[src/rtl/uart_pkg.sv]
// -----------------------------------------------------------------------------
// uart_pkg -- shared definitions for the UART receive and transmit paths.
//   uart_state_t   : deframing FSM states (PARITY only used when parity enabled)
//   clks_per_bit() : rounded clocks per bit period for a given clock and baud
//   UART_DATA_BITS : data bits per frame
// -----------------------------------------------------------------------------
package uart_pkg;

   localparam int UART_DATA_BITS = 8;

   typedef enum logic [2:0] {
      IDLE,
      START,
      DATA,
      PARITY,
      STOP
   } uart_state_t;

   function automatic int clks_per_bit(input int clk_hz, input int baud);
      return (clk_hz + baud / 2) / baud;
   endfunction

endpackage

[src/rtl/sync2.sv]
// -----------------------------------------------------------------------------
// sync2 -- generic two-flop synchronizer with a configurable reset value.
//   clk : destination clock
//   rst : synchronous, active-high reset (both flops load RESET_VAL)
//   d   : asynchronous input
//   q   : synchronized output
// -----------------------------------------------------------------------------
module sync2 #(
   parameter logic RESET_VAL = 1'b1
) (
   input  logic clk,
   input  logic rst,
   input  logic d,
   output logic q
);

   logic meta;

   always_ff @(posedge clk) begin
      if (rst) begin
         meta <= RESET_VAL;
         q    <= RESET_VAL;
      end else begin
         meta <= d;
         q    <= meta;
      end
   end

endmodule

[src/rtl/uart_rx.sv]
// -----------------------------------------------------------------------------
// uart_rx -- serial receiver, 8N1 by default, with majority-vote mid-bit
// sampling, a valid/ready holding register and framing/overrun reporting.
//
// Ports:
//   clk        : system clock (12 MHz)
//   rst        : synchronous, active-high reset
//   rxd        : asynchronous serial line, idle high
//   rx_data    : received byte (LSB first on the wire)
//   rx_valid   : rx_data holds an unconsumed byte
//   rx_ready   : consumer takes the byte on a clk edge with rx_valid high
//   frame_err  : one-cycle pulse, stop bit sampled low
//   overrun    : sticky, a byte completed while rx_valid was still high
//   parity_err : one-cycle pulse, even parity check failed
//                (only present when UART_RX_PARITY_EN is defined)
//
// Build option: define UART_RX_PARITY_EN for 8E1 framing (adds PARITY state
// and the parity_err port). Default build is 8N1.
//
// CLKS_PER_BIT must be >= 8 so the three vote samples fit inside a bit.
//
// state  | meaning
// -------+--------------------------------------------------------------
// IDLE   | waiting for a falling edge on the synchronized line
// START  | validating the start bit; a high majority is a glitch
// DATA   | shifting in data bits, LSB first
// PARITY | sampling the even-parity bit (parity build only)
// STOP   | sampling the stop bit; leaves at mid-bit to catch early starts
// -----------------------------------------------------------------------------
module uart_rx
   import uart_pkg::*;
#(
   parameter int CLK_HZ       = 12000000,
   parameter int BAUD         = 115200,
   parameter int CLKS_PER_BIT = clks_per_bit(CLK_HZ, BAUD)
) (
   input  logic                      clk,
   input  logic                      rst,
   input  logic                      rxd,
   output logic [UART_DATA_BITS-1:0] rx_data,
   output logic                      rx_valid,
   input  logic                      rx_ready,
   output logic                      frame_err,
   output logic                      overrun
`ifdef UART_RX_PARITY_EN
   ,
   output logic                      parity_err
`endif
);

   localparam int CW  = $clog2(CLKS_PER_BIT);
   localparam int BW  = $clog2(UART_DATA_BITS);
   localparam int MID = CLKS_PER_BIT / 2;

   localparam logic [CW-1:0] CNT_LAST = CW'(CLKS_PER_BIT - 1);
   localparam logic [CW-1:0] CNT_PRE  = CW'(MID - 1);
   localparam logic [CW-1:0] CNT_MID  = CW'(MID);
   localparam logic [CW-1:0] CNT_POST = CW'(MID + 1);
   localparam logic [BW-1:0] IDX_LAST = BW'(UART_DATA_BITS - 1);

   logic                      rxd_s;
   logic                      rxd_q;
   uart_state_t               state;
   logic [CW-1:0]             cnt;
   logic [BW-1:0]             bit_idx;
   logic [UART_DATA_BITS-1:0] shreg;
   logic [1:0]                vote;
   logic                      maj;
   logic                      accept;
`ifdef UART_RX_PARITY_EN
   logic                      par_bad;
`endif

   // Reset value 1 keeps the line "idle" so reset release cannot fake a start.
   sync2 #(.RESET_VAL(1'b1)) u_sync (
      .clk (clk),
      .rst (rst),
      .d   (rxd),
      .q   (rxd_s)
   );

   // vote[0]/vote[1] hold the samples from counts M-1 and M; the live line
   // value at count M+1 is the third vote.
   assign maj    = (vote[0] & vote[1]) | (vote[0] & rxd_s) | (vote[1] & rxd_s);
   assign accept = rx_valid & rx_ready;

   always_ff @(posedge clk) begin
      if (rst) begin
         state     <= IDLE;
         cnt       <= '0;
         bit_idx   <= '0;
         shreg     <= '0;
         vote      <= '0;
         rxd_q     <= 1'b1;
         rx_data   <= '0;
         rx_valid  <= 1'b0;
         frame_err <= 1'b0;
         overrun   <= 1'b0;
`ifdef UART_RX_PARITY_EN
         par_bad    <= 1'b0;
         parity_err <= 1'b0;
`endif
      end else begin
         rxd_q     <= rxd_s;
         frame_err <= 1'b0;
`ifdef UART_RX_PARITY_EN
         parity_err <= 1'b0;
`endif
         if (accept) begin
            rx_valid <= 1'b0;
         end

         if (cnt == CNT_PRE) begin
            vote[0] <= rxd_s;
         end
         if (cnt == CNT_MID) begin
            vote[1] <= rxd_s;
         end

         if (state == IDLE) begin
            cnt <= '0;
         end else if (cnt == CNT_LAST) begin
            cnt <= '0;
         end else begin
            cnt <= cnt + CW'(1);
         end

         case (state)
            IDLE: begin
               // A falling edge is required, so a held-low line never restarts.
               if (rxd_q && !rxd_s) begin
                  state <= START;
               end
            end

            START: begin
               if (cnt == CNT_POST && maj) begin
                  state <= IDLE;
               end else if (cnt == CNT_LAST) begin
                  state   <= DATA;
                  bit_idx <= '0;
               end
            end

            DATA: begin
               if (cnt == CNT_POST) begin
                  shreg <= {maj, shreg[UART_DATA_BITS-1:1]};
               end
               if (cnt == CNT_LAST) begin
                  if (bit_idx == IDX_LAST) begin
`ifdef UART_RX_PARITY_EN
                     state <= PARITY;
`else
                     state <= STOP;
`endif
                  end else begin
                     bit_idx <= bit_idx + BW'(1);
                  end
               end
            end

`ifdef UART_RX_PARITY_EN
            PARITY: begin
               if (cnt == CNT_POST) begin
                  par_bad    <= ^{shreg, maj};
                  parity_err <= ^{shreg, maj};
               end
               if (cnt == CNT_LAST) begin
                  state <= STOP;
               end
            end
`endif

            STOP: begin
               if (cnt == CNT_POST) begin
                  state <= IDLE;
                  if (!maj) begin
                     frame_err <= 1'b1;
`ifdef UART_RX_PARITY_EN
                  end else if (!par_bad) begin
`else
                  end else begin
`endif
                     // A load overrides a same-cycle acceptance.
                     rx_data  <= shreg;
                     rx_valid <= 1'b1;
                     if (rx_valid && !rx_ready) begin
                        overrun <= 1'b1;
                     end
                  end
               end
            end

            default: state <= IDLE;
         endcase
      end
   end

endmodule
[config.mk]
export PLATFORM = ihp-sg13g2
export DESIGN_NAME = uart_rx
export DESIGN_NICKNAME = d
export VERILOG_FILES = /design/src/rtl/uart_pkg.sv /design/src/rtl/sync2.sv /design/src/rtl/uart_rx.sv
export SDC_FILE = /design/constraint.sdc
export NUM_CORES = 1
export LEC_CHECK = 0
export CAP_MARGIN = 15
export CORE_ASPECT_RATIO = 0.8
export CORE_UTILIZATION = 51
export DETAILED_ROUTE_END_ITERATION = 10
export DONT_BUFFER_PORTS = 1
export GPL_ROUTABILITY_DRIVEN = 1
export PLACE_DENSITY = 0.69
export SYNTH_ARGS = -nofsm -noshare
export SYNTH_HDL_FRONTEND = slang
export SYNTH_SLANG_ARGS = --single-unit
[constraint.sdc]
create_clock -name clk -period 2.7 [get_ports clk]
set_input_delay 0.27 -clock clk [delete_from_list [all_inputs] [get_ports clk]]
set_output_delay 0.27 -clock clk [all_outputs]
set_load 0.02 [all_outputs]
# Yosys cells after proc, flatten, opt, wreduce, memory -nomap -nowiden
# Index checks and enable logic that the tools add are counted.
# op_classes
bitwise_logic,8
add_sub_neg,2
order_cmp,0
n_div,0
shifts,0
mul,0
reduce_logical,14
n_eq_ne,16
muxes,17
# ops
cell,n
$mux W3,10
$eq A7 B6 Y1 const B,3
$ne A2 B2 Y1 const B,6
$pmux W3 S4,1
$reduce_and A5 Y1,2
$add A7 B1 Y7 const B,1
$eq A7 B7 Y1 const B,1
$eq A3 B3 Y1 const B,2
$pmux W3 S2,1
$reduce_or A3 Y1,2
$mux W1,5
$and A1 B1 Y1,4
$reduce_and A4 Y1,1
$add A3 B1 Y3 const B,1
$eq A3 B1 Y1 const B,1
$eq A3 B2 Y1 const B,1
$logic_and A1 B1 Y1,3
$logic_not A3 Y1,1
$ne A3 B3 Y1 const B,1
$reduce_and A3 Y1,1
$logic_not A1 Y1,2
$ne A2 B1 Y1 const B,1
$not A1 Y1,2
$or A1 B1 Y1,2
2 further kinds,2
# totals
n_memories,0
in_bits,4
rom_bits,0
ramBits,0
ff_bits,37
latch_bits,0
wordCells,70
out_inout_bits,11

# Depth between registers and ports, before layout
# Gate-level depths: netlist of run 1.
# logic_depth
ltp_word,6
ltp_mapped,6
ltp_nobuf,5

# Modules after synthesis
# From an unflattened synthesis of run 1, not the netlist that was laid out.
# hier_totals
hier_cells,192
hier_area_um2,3343.9
# modules_own_cells
module,cells_each,n_inst,area_each_um2,seq_area_each_um2
uart_rx,187,1,3220.5,1714.6
sync2,5,1,123.4,98.0

# Least setup slack after synthesis of run 1
# OpenSTA, ideal clock, no wires.
# synth_path
kind,reg2reg
startpoint,register cnt[0]
endpoint,register shreg[2]
arrival_ps,962
stages_incl_launch_ff,7
setup_time_ps,117
setup_slack_ps,1621
path_buffers,1
synth_period_minus_slack_ps,1079
path_cell_list,dfrbpq_1 nand3b_1 nor4_2 nand3b_1 buf_4 mux2_1 and2_1
# synth_via
elab_chain_cells,2
# synth_lines
element,line_no,rtl
from (decl),uart_rx.sv:64,logic [CW-1:0] cnt;
from (signal assigned),uart_rx.sv:125,cnt <= cnt + CW'(1);
$eq A7 B6 Y1,uart_rx.sv:146,if (cnt == CNT_POST) begin
$reduce_and A2 Y1 (no line),n/a,
to (signal assigned),uart_rx.sv:147,"shreg <= {maj, shreg[UART_DATA_BITS-1:1]};"
to (decl),uart_rx.sv:66,logic [UART_DATA_BITS-1:0] shreg;
# Every way passes these cells.
# A chain may end at the register's enable or synchronous reset.

# Worst setup path in the final report of run 1
# layout_path
startpoint,register cnt[0]
endpoint,register shreg[6]
# Same word-level chain as after synthesis.

==> impl_metrics.csv, run 1 <==
group,metric,value,unit
power,p_leak,164,nW
floorplanning,die_x,123,um
place,dp.cells,207,
timing,setup_viol,0,
critical_path,crit_type,"register to register",
cts,cts_buffers,9,
min_path,hold_end,"rx_data[4]",
floorplanning,ios,15,
critical_path,cp-end-kind,"register",
min_path,hold_path_depth,1,
global_routing,gr-total-overflow,0,
finish,final_cell_area,3520,um2
finish,area_growth_syn_to_layout,11.2,%
job,drv_cap,0,
logic_synthesis,ys_seq_elements,37,
timing,finalWorstSetupSlack,1.20,ns
route,drc,0,
route,routed.top_layer,"Metal4",
outcome,status,"complete, no violations",
place,dp_hpwl,3390,um
timing,drv_fanout,0,
critical_path,crit_chain,"nand3b_1 -> nor4_2 -> nand3b_1 -> mux2_1 -> and2_1",
finish,drive_above_1_share,0.0502,
logic_synthesis,synthCells,176,
timing,finalHoldViolations,0,
timing,fin_skew,0.00434,ns
cts,postCtsSetupBuffers,0,
finish,diodes,0,
global_routing,grt_usage,0.0521,
cts,clock-sinks,37,
power,ir_worst_vdd,0.00200,V
cts,cts-hold-fix-buffers,0,
critical_path,crit_path_start_kind,"register",
cts,cts_tree,"built",
place,routabilityCongestion,0.466,
finish,final_cell_mix,"dfrbpq_1, tiehi, nand2_1",
route,wl,4430,um
timing,worst_slew_pin_slew,0.429,ns
critical_path,reg2regPathDepth,5,
route,wl_per_cell,20.2,um
cts,clk_path_buf_depth,2,
min_path,hold_path_startpoint,"rst",
critical_path,cp_max_fo,8,
finish,fin_cells,219,
floorplanning,die_area,13000,um2
critical_path,r2r_start,"cnt[0]",
logic_synthesis,synth_top_flop_cell,"dfrbpq_1",
finish,fin_util,0.592,
floorplanning,row_count,18,
global_routing,antenna_found_initial,0,
power,total_power,1.00,mW
route,wl_metal4,109,um
place,port_buffers,0,
timing,holdWs,0.0969,ns
critical_path,path_delay_family,"simple AND/OR/NAND/NOR gates",
route,wl_metal2,2430,um
place,place_area,3370,um2
global_routing,grt_max_degree,18,
route,antenna_left,0,
global_routing,grt_pass1_wl,7360,um
critical_path,cp_slowest_cell,"nand3b_1",
min_path,hold_path.class,"input port to register",
logic_synthesis,synth_top_area_share,0.573,
critical_path,cp_common_cell,"nand3b_1",
logic_synthesis,syn-cell-area,3160,um2
route,first_pass_iters,4,
cts,clock-root-buffer,"buf_4",
logic_synthesis,ys_seq_area_frac,0.573,
logic_synthesis,syn_avg_cell_area,18.0,um2
critical_path,crit_buf_inv,0,
route,wl_metal3,1890,um
timing,setup_tns,0,ns
global_routing,grt_pass1_vias,1244,
critical_path,critPathMaxStageDelay,0.44,ns
route,drt-initial-drc-count,72,
critical_path,rr_endpoint,"shreg[6]",
floorplanning,nWellTaps,0,
cts,clk_pin_slew,0.04,ns
finish,finalNetCount,222,
timing,fmax,667,MHz
floorplanning,die_h,105,um
floorplanning,start_util,0.532,
cts,clock_latency,0.23,ns
logic_synthesis,yosysTopAreaCell,"dfrbpq_1",
timing,post-route-min-period,1.50,ns
floorplanning,core_area,5940,um2
logic_synthesis,synth_cell_types,28,
logic_synthesis,yosys_warnings,1,
timing,max_slew_margin,0.829,
critical_path,regToRegSetupSlack,1.20,ns
logic_synthesis,synthTopCellsByArea,"dfrbpq_1, mux2_1, nand2_1",
route,vias,1218,
timing,slew_viol_final,0,
timing,min_period_over_period,0.555,
cts,cts.repair.resized,0,
cts,htree_levels,3,
power,power_density,285,nW/um2
critical_path,cp.required,2.81,ns
place,dp_slack,1.22,ns
timing,rsz0062_at_grt,"false",
route,via_per_inst,5.56,
critical_path,worstPathArrival,1.61,ns
[layout make-up]
| cell class | count | area, um2 |
|---|---|---|
| flip-flops and latches | 37 | 1810 |
| clock buffers | 9 | 131 |
| fillers | 317 | 2430 |
| tie cells | 37 | 269 |
| repair buffers | 4 | 29.0 |
| clock inverters | 3 | 16.3 |
| multi-input cells | 121 | 1220 |
| inverters | 8 | 43.5 |
[per-layer routing]
layer,vias up,track usage
Metal1,668,-
Metal2,534,0.139
Metal5,-,0
Metal3,16,0.0787
Metal4,0,0
[registers in the layout, summed over array words and instances (netlist names)]
signal and flops:
state 3, shreg 8, u_sync.meta 1, u_sync.q 1, rx_data 8, bit_idx 3
vote 2, frame_err 1, rx_valid 1, overrun 1, rxd_q 1, cnt 7
[cells in the mapped netlist (all sizes together) (5+ instances only)]
master,n
dfrbpq,37
and2,12
a21oi,12
xnor2,5
nand3,5
inv,8
nand2,23
buf,9
nor3,6
nor4,6
nor2,14
mux2,10
o21ai,5
[power by group]
| group | internal (mW) | total, mW | switching (mW) |
|---|---|---|---|
| registers | 0.739 | 0.741 | 0.00181 |
| clock network | 0.125 | 0.248 | 0.123 |
| logic | 0.00315 | 0.0140 | 0.0108 |
| total | 0.867 | 1.00 | 0.136 |
[worst reg2reg max path: cells and delay by family, from the launching register on]
family	cells	stage delay [ns]
muxes	1	0.22
and+or+nand+nor	4	0.90
DFF	1	0.25
[how the worst max path moves through the flow]
stage / to / depth (start not counted) / slack [ns] / startpoint
floorplan: shreg[2] / 6 / 1.62 / cnt[0]
CTS: shreg[6] / 5 / 1.19 / cnt[0]
detailed placement: shreg[6] / 5 / 1.22 / cnt[0]
global placement: shreg[5] / 5 / 1.29 / cnt[0]
finish: shreg[6] / 5 / 1.20 / cnt[0]
global route: shreg[6] / 5 / 1.01 / cnt[0]
[logic make-up (layout without fill, tap and decap cells)]
group / after synthesis / count (layout) / synth area share
simple gates: 85 / 85 / 0.241
flops: 37 / 37 / 0.573
buf+inv: 17 / 24 / 0.0396
xor+xnor: 6 / 6 / 0.0275
compound gates: 20 / 20 / 0.0591
other cells: 1 / 37 / 0.00229
mux: 10 / 10 / 0.0574
(Power assumes the default switching activity.)
==> inputs of run 2 (changes only) <==
PLACE_DENSITY = 0.72   (was 0.69)
clock period = 1.3 ns   (was 2.7 ns; I/O delays follow)
==> impl_metrics.csv, run 2 (same netlist as run 1, synthesis figures left out) <==
group,metric,value,unit
global_routing,grt_pass1_wl,7440,um
critical_path,cp_max_fo,8,
outcome,status,"complete, no violations",
critical_path,regToRegSetupSlack,0.07,ns
floorplanning,die_area,13000,um2
place,dp_hpwl,3310,um
power,switching_share,0.134,
floorplanning,core_area,5940,um2
power,p_leak,157,nW
route,wl,4600,um
route,wl_per_cell,19.6,um
timing,fin_skew,0.00650,ns
place,port_buffers,0,
cts,clk_pin_slew,0.04,ns
floorplanning,nWellTaps,0,
global_routing,gr-total-overflow,0,
timing,post-route-min-period,1.23,ns
global_routing,grt_usage,0.0511,
floorplanning,die_x,123,um
finish,finalNetCount,238,
critical_path,crit_type,"register to register",
route,via_per_inst,5.36,
cts,htree_levels,3,
place,routabilityCongestion,0.467,
power,p_sw,281,uW
route,drc,0,
cts,clock_latency,0.22,ns
floorplanning,ios,15,
route,wl_metal3,1980,um
place,dp.cells,212,
finish,area_growth_syn_to_layout,16.8,%
place,dp_slack,0.0761,ns
power,ir_worst_vdd,0.00638,V
critical_path,cp.required,1.38,ns
timing,drv_fanout,0,
timing,setup_viol,0,
cts,clk_path_buf_depth,2,
timing,finalWorstSetupSlack,0.0739,ns
timing,worst_slew_pin_slew,0.330,ns
finish,diodes,0,
floorplanning,start_util,0.532,
power,power_density,566,nW/um2
global_routing,grt_pass1_vias,1271,
timing,finalHoldViolations,0,
power,clockPowerShare,0.244,
critical_path,crit_path_start_kind,"register",
cts,cts_buffers,9,
finish,reg.largest.list,"rx_data (8), shreg (8), cnt (7)",
timing,slew_viol_final,0,
global_routing,antenna_found_initial,0,
global_routing,grt_max_degree,13,
finish,final_common_cell,"tiehi",
finish,drive_above_1_share,0.0851,
timing,max_slew_margin,0.868,
route,vias,1260,
finish,fillers,304,
cts,clock-root-buffer,"buf_4",
timing,min_period_over_period,0.943,
floorplanning,die_h,105,um
power,combPwrFrac,0.020,
critical_path,worstPathArrival,1.31,ns
critical_path,cp-end-kind,"register",
route,wl_metal2,2570,um
finish,final_cell_mix,"tiehi, dfrbpq_1, nand2_1",
route,drt-initial-drc-count,99,
min_path,hold_path.class,"input port to register",
timing,holdWs,0.0202,ns
cts,cts_tree,"built",
route,antenna_left,0,
route,first_pass_iters,4,
floorplanning,row_count,18,
timing,fmax,816,MHz
power,intPower,1.81,mW
job,drv_cap,0,
power,pwr-share-seq,0.736,
finish,fin_cells,235,
route,wl_metal4,57,um
cts,clock-sinks,37,
run 2: cell count changes in the layout (fill, tap and decap cells not counted), moves of 2 or more:
cell,previous run,this run
dfrbpq_1,37,35
dfrbpq_2,0,2
buf_1,4,11
buf_2,0,4
dlygate4sd3_1,0,4
run 2: timing repair:
item,4_1_cts,5_1_grt
setup buffers,0,5
hold endpoints to repair,12,2
endpoints found under the setup margin,0,10
resized for setup,0,6
hold buffers,1,3
run 2: path summary, 6_finish.rpt:
| path | startpoint | cells after the start | end |
|---|---|---|---|
| worst max-delay path | cnt[1] | 6 | rx_data[7] |
| worst min-delay path | rst | 1 | u_sync.q |
| worst max register to register | cnt[1] | 6 | rx_data[7] |
| worst min register to register | u_sync.meta | 1 | u_sync.q |
run 2: layer usage:
layer,global-route usage,vias to the layer above,share of wire
Metal5,0,-,0
Metal4,0,0,0.012
Metal2,0.131,540,0.56
Metal1,-,701,-
Metal3,0.0811,19,0.43
run 2: final cells by class:
type | count | area, um2 | share of cell area
Tie cell | 37 | 269 | 0.0727
Clock buffer | 9 | 131 | 0.0354
Sequential cell | 37 | 1820 | 0.492
Timing Repair Buffer | 20 | 196 | 0.0530
Inverter | 8 | 43.5 | 0.0118
Multi-Input combinational cell | 121 | 1220 | 0.331
Clock inverter | 3 | 16.3 | 0.00442
run 2: stage by stage:
step / area, um2 / power [mW] / TNS (ns) / util
4_1_cts: 3570 / 2.10 / 0 / 0.601
3_3_place_gp: 3410 / 1.58 / 0 / 0.574
3_5_place_dp: 3410 / 1.58 / 0 / 0.574
6_report: 3690 / 2.09 / 0 / 0.621
5_1_grt: 3690 / 2.15 / -0.0635 / 0.621
2_1_floorplan: 3420 / 1.58 / 0 / -
run 2: power by group through the flow:
stage          Sequential [mW]  Combinational (mW)  Clock (mW)
2_1_floorplan             1.56              0.0270           0
3_3_place_gp              1.56              0.0276           0
3_5_place_dp              1.56              0.0283           0
4_1_cts                   1.54              0.0332       0.527
5_1_grt                   1.54              0.0486       0.569
6_report                  1.54              0.0426       0.510
run 2: worst max-delay path: stages, from the launching register on:
cell and delay (ns):
dfrbpq_2 0.20, nand3b_1 0.15, nor4_2 0.20, buf_2 0.14
and4_2 0.24, nand2_1 0.08, a21oi_1 0.09
